==> config.mk <==
export PLATFORM = ihp-sg13g2
export DESIGN_NAME = sfx_sequencer
export DESIGN_NICKNAME = d
export VERILOG_FILES = /design/src/rtl/sfx_sequencer.sv
export SDC_FILE = /design/constraint.sdc
export NUM_CORES = 1
export LEC_CHECK = 0
export ABC_CLOCK_PERIOD_IN_PS = 5580
export BUFFER_PORTS_ARGS = -buffer_cell sg13g2_buf_2
export CAP_MARGIN = 40
export CORE_MARGIN = 20
export CORE_UTILIZATION = 35
export DETAILED_ROUTE_END_ITERATION = 12
export PLACE_DENSITY = 0.53
export SLEW_MARGIN = 20
export SYNTH_ARGS = -nofsm -noshare
export SYNTH_HDL_FRONTEND = slang
export SYNTH_SLANG_ARGS = --single-unit
==> constraint.sdc <==
create_clock -name clk -period 5.58 [get_ports clk]
set_input_delay 1.116 -clock clk [delete_from_list [all_inputs] [get_ports clk]]
set_output_delay 1.116 -clock clk [all_outputs]
set_load 0.02 [all_outputs]
==> src/rtl/sfx_sequencer.sv <==
// Pong sound-effect sequencer: two-phase on/off patterns with a per-effect tone.
// Optional pre-emption by higher effect codes when SFX_PREEMPT_EN is defined.
module sfx_sequencer #(
  parameter int unsigned CLK_FREQ_HZ = 16000000,
  parameter int unsigned TICK_HZ     = 1000,
  parameter int unsigned TIME_W      = 4,
  parameter int unsigned REP_W       = 4,
  parameter int unsigned TONE_HALF_1 = 32,
  parameter int unsigned TONE_HALF_2 = 16,
  parameter int unsigned TONE_HALF_3 = 8
) (
  input  logic       clk,
  input  logic       rst_n,
  input  logic [1:0] snd_sel,
  input  logic       mute,
  output logic       snd_ack,
  output logic       busy,
  output logic [1:0] cur_snd,
  output logic       audio_o
);

  localparam int unsigned TICK_DIV = CLK_FREQ_HZ / TICK_HZ;
  localparam int unsigned DIV_W = $clog2(TICK_DIV);
  localparam int unsigned TH_12 =
    (TONE_HALF_1 > TONE_HALF_2) ? TONE_HALF_1 : TONE_HALF_2;
  localparam int unsigned TH_MAX =
    (TH_12 > TONE_HALF_3) ? TH_12 : TONE_HALF_3;
  localparam int unsigned TONE_W =
    (TH_MAX < 2) ? 1 : $clog2(TH_MAX + 1);

  typedef enum logic [2:0] {
    S_IDLE, S_WAIT, S_A_ON, S_A_OFF, S_B_ON, S_B_OFF
  } state_e;

  typedef enum logic [2:0] {
    P_AON, P_AOFF, P_AEND, P_BON, P_BOFF, P_BEND, P_DONE
  } pt_e;

  state_e state_q, state_d;
  logic [DIV_W-1:0]  div_q, div_d;
  logic [TIME_W-1:0] seg_q, seg_d;
  logic [REP_W-1:0]  rep_q, rep_d;
  logic [1:0]        cur_q, cur_d;
  logic [TONE_W-1:0] tcnt_q, tcnt_d;
  logic              lvl_q, lvl_d;
  logic              busy_q, busy_d;
  logic              accept_q, accept_d;
  logic              ack_q;
  logic              audio_q, audio_d;

  logic tick, tick_end, go, done, start_seg, on_d;
  pt_e  pt;
  logic [REP_W-1:0]  rem;
  logic [TIME_W-1:0] a_on, a_off, b_on, b_off;
  logic [REP_W-1:0]  a_reps, b_reps;
  logic [TONE_W-1:0] half;

  assign tick = (div_q == DIV_W'(TICK_DIV - 1));
  assign div_d = tick ? '0 : div_q + DIV_W'(1);
  assign tick_end = tick && (seg_q <= TIME_W'(1));

  always_comb begin
    a_on = '0; a_off = '0; a_reps = '0;
    b_on = '0; b_off = '0; b_reps = '0;
    case (cur_q)
      2'd1: begin
        a_on = TIME_W'(3); a_off = TIME_W'(1); a_reps = REP_W'(10);
        b_on = TIME_W'(1); b_off = TIME_W'(10); b_reps = REP_W'(2);
      end
      2'd2: begin
        a_on = TIME_W'(3); a_off = TIME_W'(1); a_reps = REP_W'(10);
      end
      2'd3: begin
        a_on = TIME_W'(2); a_off = TIME_W'(2); a_reps = REP_W'(4);
      end
      default: ;
    endcase
  end

  always_comb begin
    state_d   = state_q;
    seg_d     = seg_q;
    rep_d     = rep_q;
    cur_d     = cur_q;
    accept_d  = 1'b0;
    go        = 1'b0;
    done      = 1'b0;
    start_seg = 1'b0;
    pt        = P_DONE;
    rem       = rep_q;

    case (state_q)
      S_IDLE: if (snd_sel != 2'd0) begin
        state_d  = S_WAIT;
        cur_d    = snd_sel;
        accept_d = 1'b1;
      end
      S_WAIT: if (tick) begin
        go = 1'b1; pt = P_AON; rem = a_reps;
      end
      S_A_ON: if (tick_end) begin
        go = 1'b1; pt = P_AOFF;
      end else if (tick) seg_d = seg_q - TIME_W'(1);
      S_A_OFF: if (tick_end) begin
        go = 1'b1; pt = P_AEND;
      end else if (tick) seg_d = seg_q - TIME_W'(1);
      S_B_ON: if (tick_end) begin
        go = 1'b1; pt = P_BOFF;
      end else if (tick) seg_d = seg_q - TIME_W'(1);
      S_B_OFF: if (tick_end) begin
        go = 1'b1; pt = P_BEND;
      end else if (tick) seg_d = seg_q - TIME_W'(1);
      default: state_d = S_IDLE;
    endcase

    // Walk past zero-length segments and empty phases within one cycle
    if (go) begin
      for (int i = 0; i < 8; i++) begin
        if (!done) begin
          case (pt)
            P_AON:
              if (rem == '0 || (a_on == '0 && a_off == '0)) begin
                pt = P_BON; rem = b_reps;
              end else if (a_on != '0) begin
                state_d = S_A_ON; seg_d = a_on; done = 1'b1;
              end else pt = P_AOFF;
            P_AOFF:
              if (a_off != '0) begin
                state_d = S_A_OFF; seg_d = a_off; done = 1'b1;
              end else pt = P_AEND;
            P_AEND: begin
              if (rem != '0) rem = rem - REP_W'(1);
              if (rem != '0) pt = P_AON;
              else begin
                pt = P_BON; rem = b_reps;
              end
            end
            P_BON:
              if (rem == '0 || (b_on == '0 && b_off == '0)) pt = P_DONE;
              else if (b_on != '0) begin
                state_d = S_B_ON; seg_d = b_on; done = 1'b1;
              end else pt = P_BOFF;
            P_BOFF:
              if (b_off != '0) begin
                state_d = S_B_OFF; seg_d = b_off; done = 1'b1;
              end else pt = P_BEND;
            P_BEND: begin
              if (rem != '0) rem = rem - REP_W'(1);
              pt = (rem != '0) ? P_BON : P_DONE;
            end
            default: begin
              state_d = S_IDLE; cur_d = 2'd0;
              seg_d = '0; rem = '0; done = 1'b1;
            end
          endcase
        end
      end
      if (!done) begin
        state_d = S_IDLE; cur_d = 2'd0; seg_d = '0; rem = '0;
      end
      rep_d     = rem;
      start_seg = (state_d != S_IDLE);
    end

`ifdef SFX_PREEMPT_EN
    if (state_q != S_IDLE && snd_sel > cur_q) begin
      state_d   = S_WAIT;
      cur_d     = snd_sel;
      accept_d  = 1'b1;
      start_seg = 1'b0;
      seg_d     = '0;
      rep_d     = '0;
    end
`endif

    busy_d = (state_d != S_IDLE);
  end

  always_comb begin
    half = '0;
    case (cur_d)
      2'd1: half = TONE_W'(TONE_HALF_1);
      2'd2: half = TONE_W'(TONE_HALF_2);
      2'd3: half = TONE_W'(TONE_HALF_3);
      default: ;
    endcase
    on_d   = (state_d == S_A_ON) || (state_d == S_B_ON);
    lvl_d  = lvl_q;
    tcnt_d = tcnt_q;
    if (!on_d) begin
      lvl_d = 1'b0; tcnt_d = '0;
    end else if (start_seg) begin
      lvl_d = 1'b1; tcnt_d = '0;
    end else if (half == '0) begin
      lvl_d = 1'b1;
    end else if (tcnt_q == half - TONE_W'(1)) begin
      lvl_d = ~lvl_q; tcnt_d = '0;
    end else begin
      tcnt_d = tcnt_q + TONE_W'(1);
    end
    // Mute gates only the pin so the tone keeps its phase
    audio_d = lvl_d & ~mute;
  end

  always_ff @(posedge clk or negedge rst_n) begin
    if (!rst_n) begin
      state_q  <= S_IDLE;
      div_q    <= '0;
      seg_q    <= '0;
      rep_q    <= '0;
      cur_q    <= 2'd0;
      tcnt_q   <= '0;
      lvl_q    <= 1'b0;
      busy_q   <= 1'b0;
      accept_q <= 1'b0;
      ack_q    <= 1'b0;
      audio_q  <= 1'b0;
    end else begin
      state_q  <= state_d;
      div_q    <= div_d;
      seg_q    <= seg_d;
      rep_q    <= rep_d;
      cur_q    <= cur_d;
      tcnt_q   <= tcnt_d;
      lvl_q    <= lvl_d;
      busy_q   <= busy_d;
      accept_q <= accept_d;
      ack_q    <= accept_q;
      audio_q  <= audio_d;
    end
  end

  assign snd_ack = ack_q;
  assign busy    = busy_q;
  assign cur_snd = cur_q;
  assign audio_o = audio_q;

endmodule
Word-level counts from Yosys, hierarchy flattened
Index checks and enable logic that the tools add are counted. W data, S select, Z words.

Muxes and demuxes: 399. Bitwise logic cells: 3. Reduce and logical (&&, ||, !) cells: 99. Multiply operators: 0. Divide/modulo/power cells: 0. Shift-type cells: 0. Equality and inequality tests: 56. $lt $le $gt $ge: 1. Add/sub/neg operators: 12.

Operators with widths (count): $mux W4 (146); $mux W3 (127); $pmux W4 S5 (8); $pmux W3 S5 (9); $pmux W4 S4 (8); $pmux W3 S6 (7); $reduce_bool A4 Y1 (27); $mux W2 (30); $eq A3 B2 Y1 const B (19); $eq A3 B3 Y1 const B (19); $logic_not A4 Y1 (12); $reduce_or A6 Y1 (8); $mux W1 (45); $pmux W1 S5 (8); $sub A4 B1 Y4 const B (9); $eq A3 B1 Y1 const B (9); $logic_not A3 Y1 (9); $mux W6 (4); $reduce_or A3 Y1 (8); $pmux W6 S3 (1); $reduce_or A2 Y1 (9); $logic_or A1 B1 Y1 (17); $add A14 B1 Y14 const B (1); $eq A14 B14 Y1 const B (1); other kinds (20) (29).

Memory bits (read-only): 0. Register bits after elaboration: 38. Bits in latches: 0. Logic and storage cells: 581. Memories: 0. Bits in writable memories: 0.

Longest topological paths before layout
Gate-level depths: netlist (run 1).

Depth in word-level cells: 90. Mapped depth: 12. Mapped depth without buffers: 10.

Worst setup path after synthesis (run 1)
No wires, ideal clock.

Path type: input port to flip-flop. Start point: input snd_sel[0]. End point: register tcnt_q[4]. Data required time: 5.459 ns. Arrival: 1.902 ns. Stages: 9. Path slack: 3.557 ns. Cells stage by stage: a21oi_1 a22oi_1 nand3_1 or2_1 buf_4 nor2b_2 nand2_2 mux2_1 nor2_2.

Elaborated cells between the ends (all ways): 109. Classes of those cells: add/sub (1); eq/ne (7); mux (97); reduce/logical (4).

RTL lines: from (decl) (line 14) `input logic [1:0] snd_sel,`; $reduce_bool A2 Y1 * (line 93) `S_IDLE: if (snd_sel != 2'd0) begin`; $mux W2 * (line 93); $mux W2 * (line 92) `case (state_q)`; $mux W2 (2 in series) (line 120) `case (pt)`; $mux W2 (line 119) `if (!done) begin`; $mux W2 (line 120); $mux W2 (line 119); $mux W2 (line 120); [12 not listed]; via cur_d[1] (line 43) `logic [1:0] cur_q, cur_d;`; $eq A2 B2 Y1 or $eq A2 B1 Y1 (tied branches) (line 181) `case (cur_d)`; $pmux W6 S3 * (line 181); $sub A6 B1 Y6 (line 196) `end else if (tcnt_q == half - TONE_W'(1)) begin`; $eq A6 B6 Y1 (line 196); $mux W6 (line 196); $mux W6 (line 194) `end else if (half == '0) begin`; $mux W6 (line 192) `end else if (start_seg) begin`; $mux W6 (line 190) `if (!on_d) begin`; to (signal assigned) (line 224) `tcnt_q <= tcnt_d;`; to (decl) (line 44) `logic [TONE_W-1:0] tcnt_q, tcnt_d;`.

Mark *: on every way through the listed nets, which the timed path passes. The rest lies on a longest branch. The select of a mux whose other input is x is not followed. A chain may end at the register's enable or synchronous reset.

Final worst setup path (run 1)
Start point: register div_q[0]. End point: register tcnt_q[4].

Word-level cells in the longest chain between the ends: 87. Elaborated cells between the ends (all ways): 432. Classes of those cells: add/sub (8); eq/ne (48); mux (296); reduce/logical (80).

RTL lines: from (decl) (line 40) `logic [DIV_W-1:0] div_q, div_d;`; from (signal assigned) (line 220) `div_q <= div_d;`; $eq A14 B14 Y1 * (line 58) `assign tick = (div_q == DIV_W'(TICK_DIV - 1));`; $mux W4 (line 98) `S_WAIT: if (tick) begin`; $mux W4 (line 92); $sub A4 B1 Y4 or $reduce_bool A4 Y1 (tied branches) (line 132, 148); $mux W4 (line 132, 148); $mux W4 (line 120); $mux W4 (line 117) `if (go) begin`; $reduce_bool A4 Y1 (line 133) `if (rem != '0) pt = P_AON;`; [71 not listed]; via cur_d[1] (line 43); $eq A2 B2 Y1 or $eq A2 B1 Y1 (tied branches) (line 181); $pmux W6 S3 * (line 181); $sub A6 B1 Y6 (line 196); $eq A6 B6 Y1 (line 196); $mux W6 (line 196); $mux W6 (line 194); $mux W6 (line 192); $mux W6 (line 190).

Marked as above.

==> results.md, run 1 <==
- Status: finished, final reports clean
- CTS tree: done
- Slew Viols, Final: 0
- Worst hold margin: 0.217 ns
- Antenna Diode Count: 0
- Commonest non-fill, non-tap cells in the layout: 38 x dfrbpq_1, 31 x nand2_1, 29 x o21ai_1
- Crit path top cell by count: nand4_1
- CP cell instances: and4_2 -> nand4_1 -> nor4_1 -> nand4_1 -> nand3_1 -> or2_1 -> nor2b_2 -> nand2_2 -> mux2_1 -> nor2_2
- PwrDens: 110 mW/mm2
- First-pass GRT wire length: 12.3 mm
- Min-Delay Startpoint: accept_q
- P_leak: 453 nW
- CTS Sinks: 38
- Chip width: 150 um
- Startpoint types: register
- Vias/cell: 6.88
- Die area: 0.0225 mm2
- Synth area leaders: dfrbpq_1 44%, o21ai_1 6.2%, nand2_1 5.3%
- Antenna violations before repair: 0
- Min Clock Period, post-route: 2.22 ns
- Initial Util: 0.365
- GP Congestion: 0.481
- Post-synth top area share: 0.441
- Worst-path fanout max: 6
- Top Usage Layer GRT: Metal2
- RSZ-0062 raised after global routing: no
- Hold bufs inserted after CTS: 0
- Maxcap violations: 0
- Relative slew slack: 0.818
- Iter 0 DRT Violations: 100
- WP data arrival: 2.33 ns
- Clock transition at path regs: 0.04 ns
- I/O Buffers: 9
- Kind of critical path: reg2reg
- Seq/Total Area, Yosys: 0.441
- DR WL/cell: 24.8 um
- Final worst-path cycle share: 0.398
- Core area: 0.0116 mm2
- Non-Filler Instances: 311
- Hold Crit Class: reg2reg
- Post-CTS Setup Repair Bufs: 0
- Final setup viols: 0
- Post-synth top area cell: dfrbpq_1
- Number of fill cells: 754
- Number of synthesized register bits: 38
- Clk Latency, worst-skew pair: 0.23 ns
- Tapcell Cnt: 0
- Depth of the worst hold-timing path: 0
- Row cnt: 28
- Setup TNS: 0 ns
- R2r endpoint: tcnt_q[4]
- Slowest cell on crit path: nor4_1
- Largest stage delay on the critical path: 0.47 ns
- Setup crit end kind: register
- Root buf cell: buf_4
- Fmax: 450 MHz
- Post-synthesis instance area: 0.00422 mm2
- Drt first pass iters: 4
- Layout Area Growth over Synthesis: 6.14%
- Worst EP required: 5.69 ns
- Mapped Cells: 285
- Max Root-Sink Buffers: 2
- Drt total wl: 7.71 mm
- Metal4 usage: 0.000628
- Avg Inst Size Synth: 14.8 um2
- Antenna-violating nets left: 0
- I/O pins: 10
- Grt ovf: 0
- Nets: 316
- Ys Warns: 1
- Post-route clock skew: 0.0115 ns
- Most common cell after layout, fill and taps aside: dfrbpq_1
- CTS Buf Count: 9
- Worst r2r path cells: 10
- Syn_nets: 290
- Routed via count: 2140
- R2R Path Start: div_q[0]
- Pin count of the biggest net entering global routing: 9
- All-Layer GR Usage: 0.0489
- R2r setup slk: 3.36 ns
- Pins over their fanout limit: 0
- Placed cells: 300
- Hold path endpoint: snd_ack
- H-tree levels: 3
- Metal2 usage: 0.118
- Die height: 150 um
- DRC: 0
- Fraction of layout cells with a size suffix above 1: 0.0772
- Post-synthesis cell type count: 33
- Post-cts resize count: 0
- Peak supply drop: 0.856 mV
- Dpl hpwl: 5.83 mm
- Vias in the first global route: 2125
- Slew @ Worst Pin: 0.457 ns
- Final hold vios: 0
- Crit path launch: div_q[0]
- Metal3 usage in global routing: 0.0809
[through the flow]
step,setup slack (ns),cell area [um2],utilization,total power [mW]
5_1_grt,3.21,4480,0.387,0.506
6_report,3.36,4480,0.387,0.493
3_5_place_dp,3.35,4340,0.375,0.371
2_1_floorplan,3.56,4220,-,0.366
3_3_place_gp,3.38,4340,0.375,0.371
4_1_cts,3.35,4480,0.387,0.496
[layout make-up]
cell class | instances | area (um2) | area share
Multi-Input combinational cell | 223 | 2200 | 0.492
Sequential cell | 38 | 1860 | 0.415
Timing Repair Buffer | 26 | 205 | 0.0457
Clock buffer | 9 | 131 | 0.0291
Inverter | 13 | 70.8 | 0.0158
Clock inverter | 2 | 10.9 | 0.00243
[worst max path at each step]
| stage | endpoint | slack [ns] | depth (start not counted) |
|---|---|---|---|
| after detailed placement | tcnt_q[4] | 3.35 | 9 |
| after global placement | tcnt_q[4] | 3.38 | 9 |
| final | tcnt_q[4] | 3.36 | 10 |
| after CTS | tcnt_q[4] | 3.35 | 10 |
| after global routing | rep_q[3] | 3.21 | 8 |
| after floorplan | tcnt_q[4] | 3.56 | 9 |
[flip-flops by register name, summed over array words and instances, names as in the netlist]
| signal | flops |
|---|---|
| snd_ack | 1 |
| state_q | 3 |
| div_q | 14 |
| cur_snd | 2 |
| seg_q | 4 |
| audio_o | 1 |
| lvl_q | 1 |
| tcnt_q | 6 |
| busy | 1 |
| rep_q | 4 |
| accept_q | 1 |
[cell usage after synthesis, drive strengths merged]
master and instances:
nand4 8, or4 2, xor2 8, a221oi 4
nor4 2, dfrbpq 38, nand3b 3, and3 4
nor2 24, o21ai 29, a21oi 17, and2 7
xnor2 13, and4 5, a21o 1, mux2 1
or2 3, nor3 9, a22oi 9, nor2b 13
inv 13, nand3 21, nand2b 5, buf 11
nand2 32, or3 3
[per-layer routing]
metal   wire length (um)  part of all wire
Metal5                21            0.0027
Metal4               286             0.037
Metal2              3900              0.51
Metal3              3500              0.45
[logic make-up (layout without fill, tap and decap cells)]
| family | after synthesis | in the layout | share of synthesized area |
|---|---|---|---|
| xor+xnor | 21 | 21 | 0.0722 |
| buf+inv | 24 | 50 | 0.0374 |
| mux | 1 | 1 | 0.00430 |
| flops | 38 | 38 | 0.441 |
| simple gates | 141 | 141 | 0.305 |
| compound gates | 60 | 60 | 0.140 |
[worst max-delay path, delay by kind of cell (launching register included)]
| kind | cells | cell delay, ns |
|---|---|---|
| and+or+nand+nor | 9 | 1.73 |
| DFF | 1 | 0.23 |
| muxes | 1 | 0.13 |
[report_power, final]
part / internal [mW] / total, mW / switching, mW
registers: 0.361 / 0.361 / 0
clock network: 0.0602 / 0.126 / 0.0658
logic: 0.00129 / 0.00530 / 0.00398
(Power assumes the default switching activity.)
==> run 2, diff against run 1 <==
Settings changed: ABC_AREA set to 1, ABC_CLOCK_PERIOD_IN_PS 5580 to 2090.
Clock period 5.58 ns to 2.09 ns, I/O delays scaled along.
==> run 2 against run 1 <==
Compared with the run above:
- the run now ends with setup timing unresolved
- clock-buffer cell count up 5
- first-iteration DRC count up 45%
- cell area increased by 34%
- sequential power grew to 2.7 times the previous value
- highest routed layer is now Metal4
- wire length rose by 17%
- combinational power grew to 2.7 times the previous value
- sequential cell count did not move
- sequential share of layout area decreased by 10 points
- critical path depth rose by 12
- utilization grew 12 points
- critical path type unchanged
==> results.md, run 2 <==
- Status: complete, but fails checks
- Violated checks: setup timing
- Setup crit end kind: register
- Ys flop type: dfrbpq_1
- PwrDens: 225 mW/mm2 (+100%)
- Most frequent cell after synthesis: inv_1
- P_int: 1.16 mW (+170%)
- Worst-path fanout max: 5 (-1)
- WP data arrival: 2.50 ns (+0.17 ns)
- Worst EP required: 2.20 ns (-3.49 ns)
- Relative slew slack: 0.898 (+0.0807)
- Drt total wl: 9.04 mm (+17%)
- Synth area leaders: dfrbpq_1 42%, inv_1 7.4%, nand2_1 7.3%
- Layout Area Growth over Synthesis: 36.3%
- Min Clock Period, post-route: 2.39 ns (+0.165 ns)
- I/O Buffers: 9 (unchanged)
- Switching share of power: 0.142 (+0.000614)
- Core area: 0.0118 mm2 (+2.2%)
- Peak supply drop: 7.17 mV (+740%)
- Drt first pass iters: 4 (unchanged)
- Pins over their fanout limit: 0 (unchanged)
- Number of fill cells: 738 (-2.1%)
- DR WL/cell: 17.4 um (-30%)
- Pre-CTS setup slack: -0.291 ns (-3.65 ns)
- Slowest cell on crit path: dfrbpq_2
- Metal2 Wirelength: 5.19 mm (+33%)
- Final core utilization: 0.507 (+0.120)
- Vias in the first global route: 2650 (+25%)
- Post-synth top area cell: dfrbpq_1
- First-pass GRT wire length: 14.5 mm (+18%)
- Max Root-Sink Buffers: 2 (unchanged)
- Placed cells: 458 (+53%)
- Commonest non-fill, non-tap cells in the layout: 147 x buf_1, 56 x inv_1, 38 x nor2_1
- Non-Filler Instances: 519 (+67%)
- DR WL Metal4: 277 um (-3.1%)
- Tapcell Cnt: 0 (unchanged)
- Clock share of power: 0.274 (+0.018)
- Hold Crit Class: reg2reg
- Largest stage delay on the critical path: 0.20 ns (-0.27 ns)
- Area of the multi-input gates: 0.00228 mm2 (+3.5%)
- Metal3 Wirelength: 3.58 mm (+2.3%)
- Fmax: 419 MHz (-6.9%)
- Initial Util: 0.372 (+0.00720)
- CP Buf/Inv Count: 6 (+6)
- I/O pins: 10 (unchanged)
- H-tree levels: 3 (unchanged)
- CP delay by family, top: simple AND/OR/NAND/NOR gates
- All-Layer GR Usage: 0.0536 (+0.00470)
- Number of synthesized register bits: 38 (unchanged)
- DRC: 0 (unchanged)
- Fraction of layout cells with a size suffix above 1: 0.216 (+0.139)
- Dpl hpwl: 6.58 mm (+13%)
- GP Congestion: 0.473 (-1.7%)
- CTS tree: done
- Comb power frac: 0.011 (about the same)
- Clock transition at path regs: 0.05 ns (about the same)
- Maxcap violations: 0 (unchanged)
- Biggest regs: div_q x14, tcnt_q x6
- Avg Inst Size Synth: 12.9 um2 (-13%)
- Flop pwr share: 0.716 (-0.017)
- CP cell instances: buf_8 -> nand3_1 -> nor3_2 -> nand4_1 -> buf_4 -> nor2b_2 -> buf_2 -> inv_2 -> nor2_2 -> nor2_2 -> inv_2 -> nor2_2 -> nor3_1 -> nand4_1 -> nand2_2 -> nand2_2 -> nand2_2 -> nand2b_2 -> buf_1 -> nand3_1 -> o21ai_1 -> nor3_1
- Grt ovf: 0 (unchanged)
- Synth top cells by count: 60 x inv_1, 44 x nand2_1, 43 x nor2_1
- Overall Power: 1.35 mW (+170%)
- CTS Sinks: 38 (unchanged)
- Seq/Total Area, Yosys: 0.423 (-0.0178)
- Nets: 519 (+64%)
- Post-route clock skew: 0.00561 ns (-0.00586 ns)
- Mapped Cells: 340 (+19%)
- Biggest register: div_q
- Antenna violations before repair: 0 (unchanged)
- FF/Latch Area: 0.00187 mm2 (+0.29%)
- R2r setup slk: -0.30 ns (-3.66 ns)
- Kind of critical path: reg2reg
- Final hold vios: 0 (unchanged)
- Most common cell after layout, fill and taps aside: buf_1
- Chip width: 152 um (+1.5%)
- P_leak: 387 nW (-14%)
- Max reg flops: 14 (unchanged)
- Antenna Diode Count: 0 (unchanged)
- RSZ-0062 raised after global routing: yes
- Final setup viols: 14 (+14)
- Setup ws final: -0.298 ns (-3.66 ns)
- Vias/cell: 5.06 (-26%)
- Worst hold margin: 0.203 ns (-0.0140 ns)
- Iter 0 DRT Violations: 145 (+45%)
- Pin count of the biggest net entering global routing: 9 (unchanged)
- Setup TNS: -3.01 ns (-3.01 ns)
- Antenna-violating nets left: 0 (unchanged)
- Final worst-path cycle share: 1.14 (+0.744)
- Net Switching: 192 uW (+170%)
- Cell Area, Placed: 0.00531 mm2 (+22%)
- Die area: 0.0231 mm2 (+3.1%)
- Slew Viols, Final: 0 (unchanged)
- Die height: 152 um (+1.5%)
- Syn_nets: 345 (+19%)
- Final Instance Area: 0.00600 mm2 (+34%)
- Post-synthesis instance area: 0.00440 mm2 (+4.2%)
- Startpoint types: register
- Clk Latency, worst-skew pair: 0.23 ns (about the same)
- Post-synthesis cell type count: 24 (-27%)
- Routed via count: 2625 (+23%)
- Slew @ Worst Pin: 0.255 ns (-0.202 ns)
- Root buf cell: buf_4
- Row cnt: 28 (unchanged)
- Ys Warns: 1 (unchanged)
- Post-synth top area share: 0.423 (-0.0178)
- CTS Buf Count: 9 (unchanged)
- Hold bufs inserted after CTS: 0 (unchanged)
==> run 2: cell type report <==
type                            instances  share of cell area
Inverter                               66              0.0647
Clock inverter                          2             0.00181
Multi-Input combinational cell        235               0.380
Timing Repair Buffer                  164               0.214
Sequential cell                        38               0.311
Clock buffer                           14              0.0278
==> run 2: timing repair <==
action | 4_1_cts | 5_1_grt
setup buffers | 43 | 21
pin swaps | 21 | 27
endpoints found under the setup margin | 12 | 17
resized for setup | 15 | 28
==> run 2: path summary, 6_finish.rpt <==
check / end / depth (start not counted) / start
max: tcnt_q[4] / 22 / div_q[0]
min in group asynchronous: rep_q[2] / 1 / rst_n
min: snd_ack / 0 / accept_q
max in group asynchronous: busy / 3 / rst_n
min reg2reg: snd_ack / 0 / accept_q
max reg2reg: tcnt_q[4] / 22 / div_q[0]
==> run 2: kinds of logic after synthesis <==
| logic type | share of synthesized area |
|---|---|
| and+or+nand+nor | 0.372 |
| buffers and inverters | 0.0878 |
| AOI/OAI and AO/OA | 0.0812 |
| DFF | 0.423 |
| xor gates and xnor gates | 0.0363 |
==> run 2: metal layers <==
metal   part of all wire  track usage  up-vias
Metal2              0.57        0.139     1125
Metal1                 -            -     1449
Metal5                 0            0        -
Metal3              0.40       0.0816       51
Metal4             0.031     0.000393        0
==> run 2: worst reg2reg max path, stage delays in order, from the launching register on <==
cell and delay (ns):
dfrbpq_2 0.20, buf_8 0.07, nand3_1 0.11, nor3_2 0.11, nand4_1 0.11, buf_4 0.11, nor2b_2 0.12, buf_2 0.12
inv_2 0.03, nor2_2 0.06, nor2_2 0.05, inv_2 0.03, nor2_2 0.05, nor3_1 0.12, nand4_1 0.19, nand2_2 0.11
nand2_2 0.08, nand2_2 0.06, nand2b_2 0.12, buf_1 0.08, nand3_1 0.08, o21ai_1 0.17, nor3_1 0.07
==> run 2: power groups by stage <==
stage / Combinational, mW / Clock (mW) / Sequential, mW
2_1_floorplan: 0.000594 / 0 / 0.978
3_3_place_gp: 0.0146 / 0 / 0.978
3_5_place_dp: 0.0150 / 0 / 0.978
4_1_cts: 0.0150 / 0.381 / 0.965
5_1_grt: 0.0158 / 0.410 / 0.964
6_report: 0.0142 / 0.369 / 0.966
==> run 3, diff against run 2 <==
Settings changed: CORE_UTILIZATION 35 to 50, PLACE_DENSITY 0.53 to 0.7.
==> run 3 against run 2 <==
Compared with the run above:
- sequential cell count did not move
- combinational power rose by 4%
- final cell count rose by 7.1%
- the run still ends with setup timing unresolved
- clock power rose by 2%
- critical path type unchanged
- critical path depth rose by 4
- non-clock buffer count rose by 37
- worst setup slack got worse by 0.34 ns
- highest routed layer is now Metal5
- hold slack got worse by 0.0044 ns
- clock-buffer cell count did not move
==> results.md, run 3 (synthesis results as in run 2) <==
- Initial Util: 0.518 (+0.147)
- Startpoint types: register
- Cell Area, Placed: 0.00522 mm2 (-1.6%)
- Layout Area Growth over Synthesis: 43.4%
- Fraction of layout cells with a size suffix above 1: 0.237 (+0.0216)
- DRC: 0 (unchanged)
- Pins over their fanout limit: 0 (unchanged)
- Pin count of the biggest net entering global routing: 9 (unchanged)
- Min Clock Period, post-route: 2.73 ns (+0.344 ns)
- Core area: 0.00849 mm2 (-28%)
- Setup TNS: -8.48 ns (-5.47 ns)
- Die area: 0.0179 mm2 (-23%)
- Final worst-path cycle share: 1.31 (+0.165)
- Hold bufs inserted after CTS: 0 (unchanged)
- I/O pins: 10 (unchanged)
- CTS Sinks: 38 (unchanged)
- First-pass GRT wire length: 17.8 mm (+23%)
- CTS tree: done
- Antenna-violating nets left: 0 (unchanged)
- Routed via count: 3128 (+19%)
- Most common cell after layout, fill and taps aside: buf_1
- Row cnt: 24 (-14%)
- Root buf cell: buf_4
- Setup ws final: -0.642 ns (-0.344 ns)
- P_leak: 176 nW (-54%)
- Pre-CTS setup slack: -0.292 ns (-0.00107 ns)
- Kind of critical path: reg2reg
- Slew Viols, Final: 0 (unchanged)
- Final setup viols: 20 (+6)
- Post-route clock skew: 0.00894 ns (+0.00333 ns)
- Die height: 134 um (-12%)
- I/O Buffers: 9 (unchanged)
- Slew @ Worst Pin: 0.249 ns (-0.00561 ns)
- Violated checks: setup timing
- Vias in the first global route: 2990 (+13%)
- Biggest regs: div_q x14, tcnt_q x6
- Tapcell Cnt: 0 (unchanged)
- Non-Filler Instances: 556 (+7.1%)
- Grt ovf: 0 (unchanged)
- Slowest cell on crit path: dfrbpq_2
- Final core utilization: 0.743 (+0.236)
- Max Root-Sink Buffers: 2 (unchanged)
- RSZ-0062 raised after global routing: yes
- Vias/cell: 5.63 (+11%)
- Placed cells: 447 (-2.4%)
- Setup crit end kind: register
- Drt total wl: 11.7 mm (+30%)
- Commonest non-fill, non-tap cells in the layout: 176 x buf_1, 55 x inv_1, 35 x dfrbpq_1
- Clock transition at path regs: 0.04 ns (about the same)
- Worst EP required: 2.20 ns (about the same)
- Iter 0 DRT Violations: 325 (+120%)
- Antenna violations before repair: 0 (unchanged)
- All-Layer GR Usage: 0.0903 (+0.0367)
- Largest stage delay on the critical path: 0.20 ns (about the same)
- Worst-path fanout max: 4 (-1)
- Peak supply drop: 4.05 mV (-43%)
- Maxcap violations: 0 (unchanged)
- Final Instance Area: 0.00631 mm2 (+5.2%)
- Number of fill cells: 389 (-47%)
- Status: complete, but fails checks
- Relative slew slack: 0.901 (+0.00224)
- Dpl hpwl: 6.36 mm (-3.3%)
- PwrDens: 215 mW/mm2 (-4.5%)
- Nets: 556 (+7.1%)
- GP Congestion: 0.460 (-2.7%)
- Fmax: 366 MHz (-13%)
- CTS Buf Count: 9 (unchanged)
- Chip width: 134 um (-12%)
- Hold Crit Class: reg2reg
- Drt first pass iters: 5 (+1)
- WP data arrival: 2.85 ns (+0.35 ns)
- Clk Latency, worst-skew pair: 0.23 ns (about the same)
- H-tree levels: 3 (unchanged)
- Antenna Diode Count: 0 (unchanged)
- DR WL/cell: 21.1 um (+21%)
- Max reg flops: 14 (unchanged)
- Biggest register: div_q
- Final hold vios: 0 (unchanged)
==> run 3: cell types whose count changed in the layout (fill, tap and decap cells not counted), moves of 5 or more <==
| cell | before | now |
|---|---|---|
| buf_2 | 17 | 26 |
| nand2_2 | 21 | 26 |
| nor2_2 | 23 | 29 |
| nor2_1 | 38 | 32 |
| nand2_1 | 37 | 32 |
| buf_1 | 147 | 176 |
==> run 3: final timing paths <==
check	to	cells past startpoint	slack [ns]	start
setup / recovery	tcnt_q[5]	26	-0.64	div_q[1]
hold / removal	snd_ack	0	0.20	accept_q
setup reg to reg	tcnt_q[5]	26	-0.64	div_q[1]
hold reg to reg	snd_ack	0	0.20	accept_q
max in group asynchronous	seg_q[3]	3	1.07	rst_n
min in group asynchronous	cur_snd[1]	1	0.42	rst_n
==> run 3: repair_timing <==
| item | CTS | global route |
|---|---|---|
| pin swaps | 18 | 46 |
| cloned | 0 | 0 |
| gates resized for setup | 21 | 38 |
| hold endpoints to repair | 0 | 0 |
| setup buffers | 90 | 45 |
| setup endpoints to repair | 12 | 29 |
==> run 3: layout make-up <==
type / count / area [um2] / share of cell area
Clock buffer: 14 / 167 / 0.0265
Clock inverter: 2 / 10.9 / 0.00173
Timing Repair Buffer: 201 / 1550 / 0.246
Inverter: 66 / 394 / 0.0624
Sequential cell: 38 / 1870 / 0.296
Multi-Input combinational cell: 235 / 2320 / 0.367
==> run 3: report_power, final <==
group / internal [mW] / switching (mW)
registers: 0.965 / 0
clock network: 0.188 / 0.187
logic: 0.00376 / 0.0109
==> run 3: metrics by stage <==
step	hold WS (ns)	power [mW]
3_3_place_gp	0.184	0.992
3_5_place_dp	0.186	0.993
6_report	0.198	1.35
4_1_cts	0.198	1.36
2_1_floorplan	0.184	0.979
5_1_grt	0.207	1.39
==> run 3: critical path, delay by kind of cell, from the launching register on <==
family	cells	cell delay, ns
AOI/OAI and AO/OA	2	0.19
xor gates and xnor gates	1	0.10
buffers and inverters	8	0.73
DFF	1	0.20
and+or+nand+nor	15	1.40
==> run 3: metal layers <==
layer / wire length, um / GRT usage
Metal2: 5960 / 0.245
Metal3: 4260 / 0.115
Metal4: 1460 / 0.0206
Metal5: 29 / 0
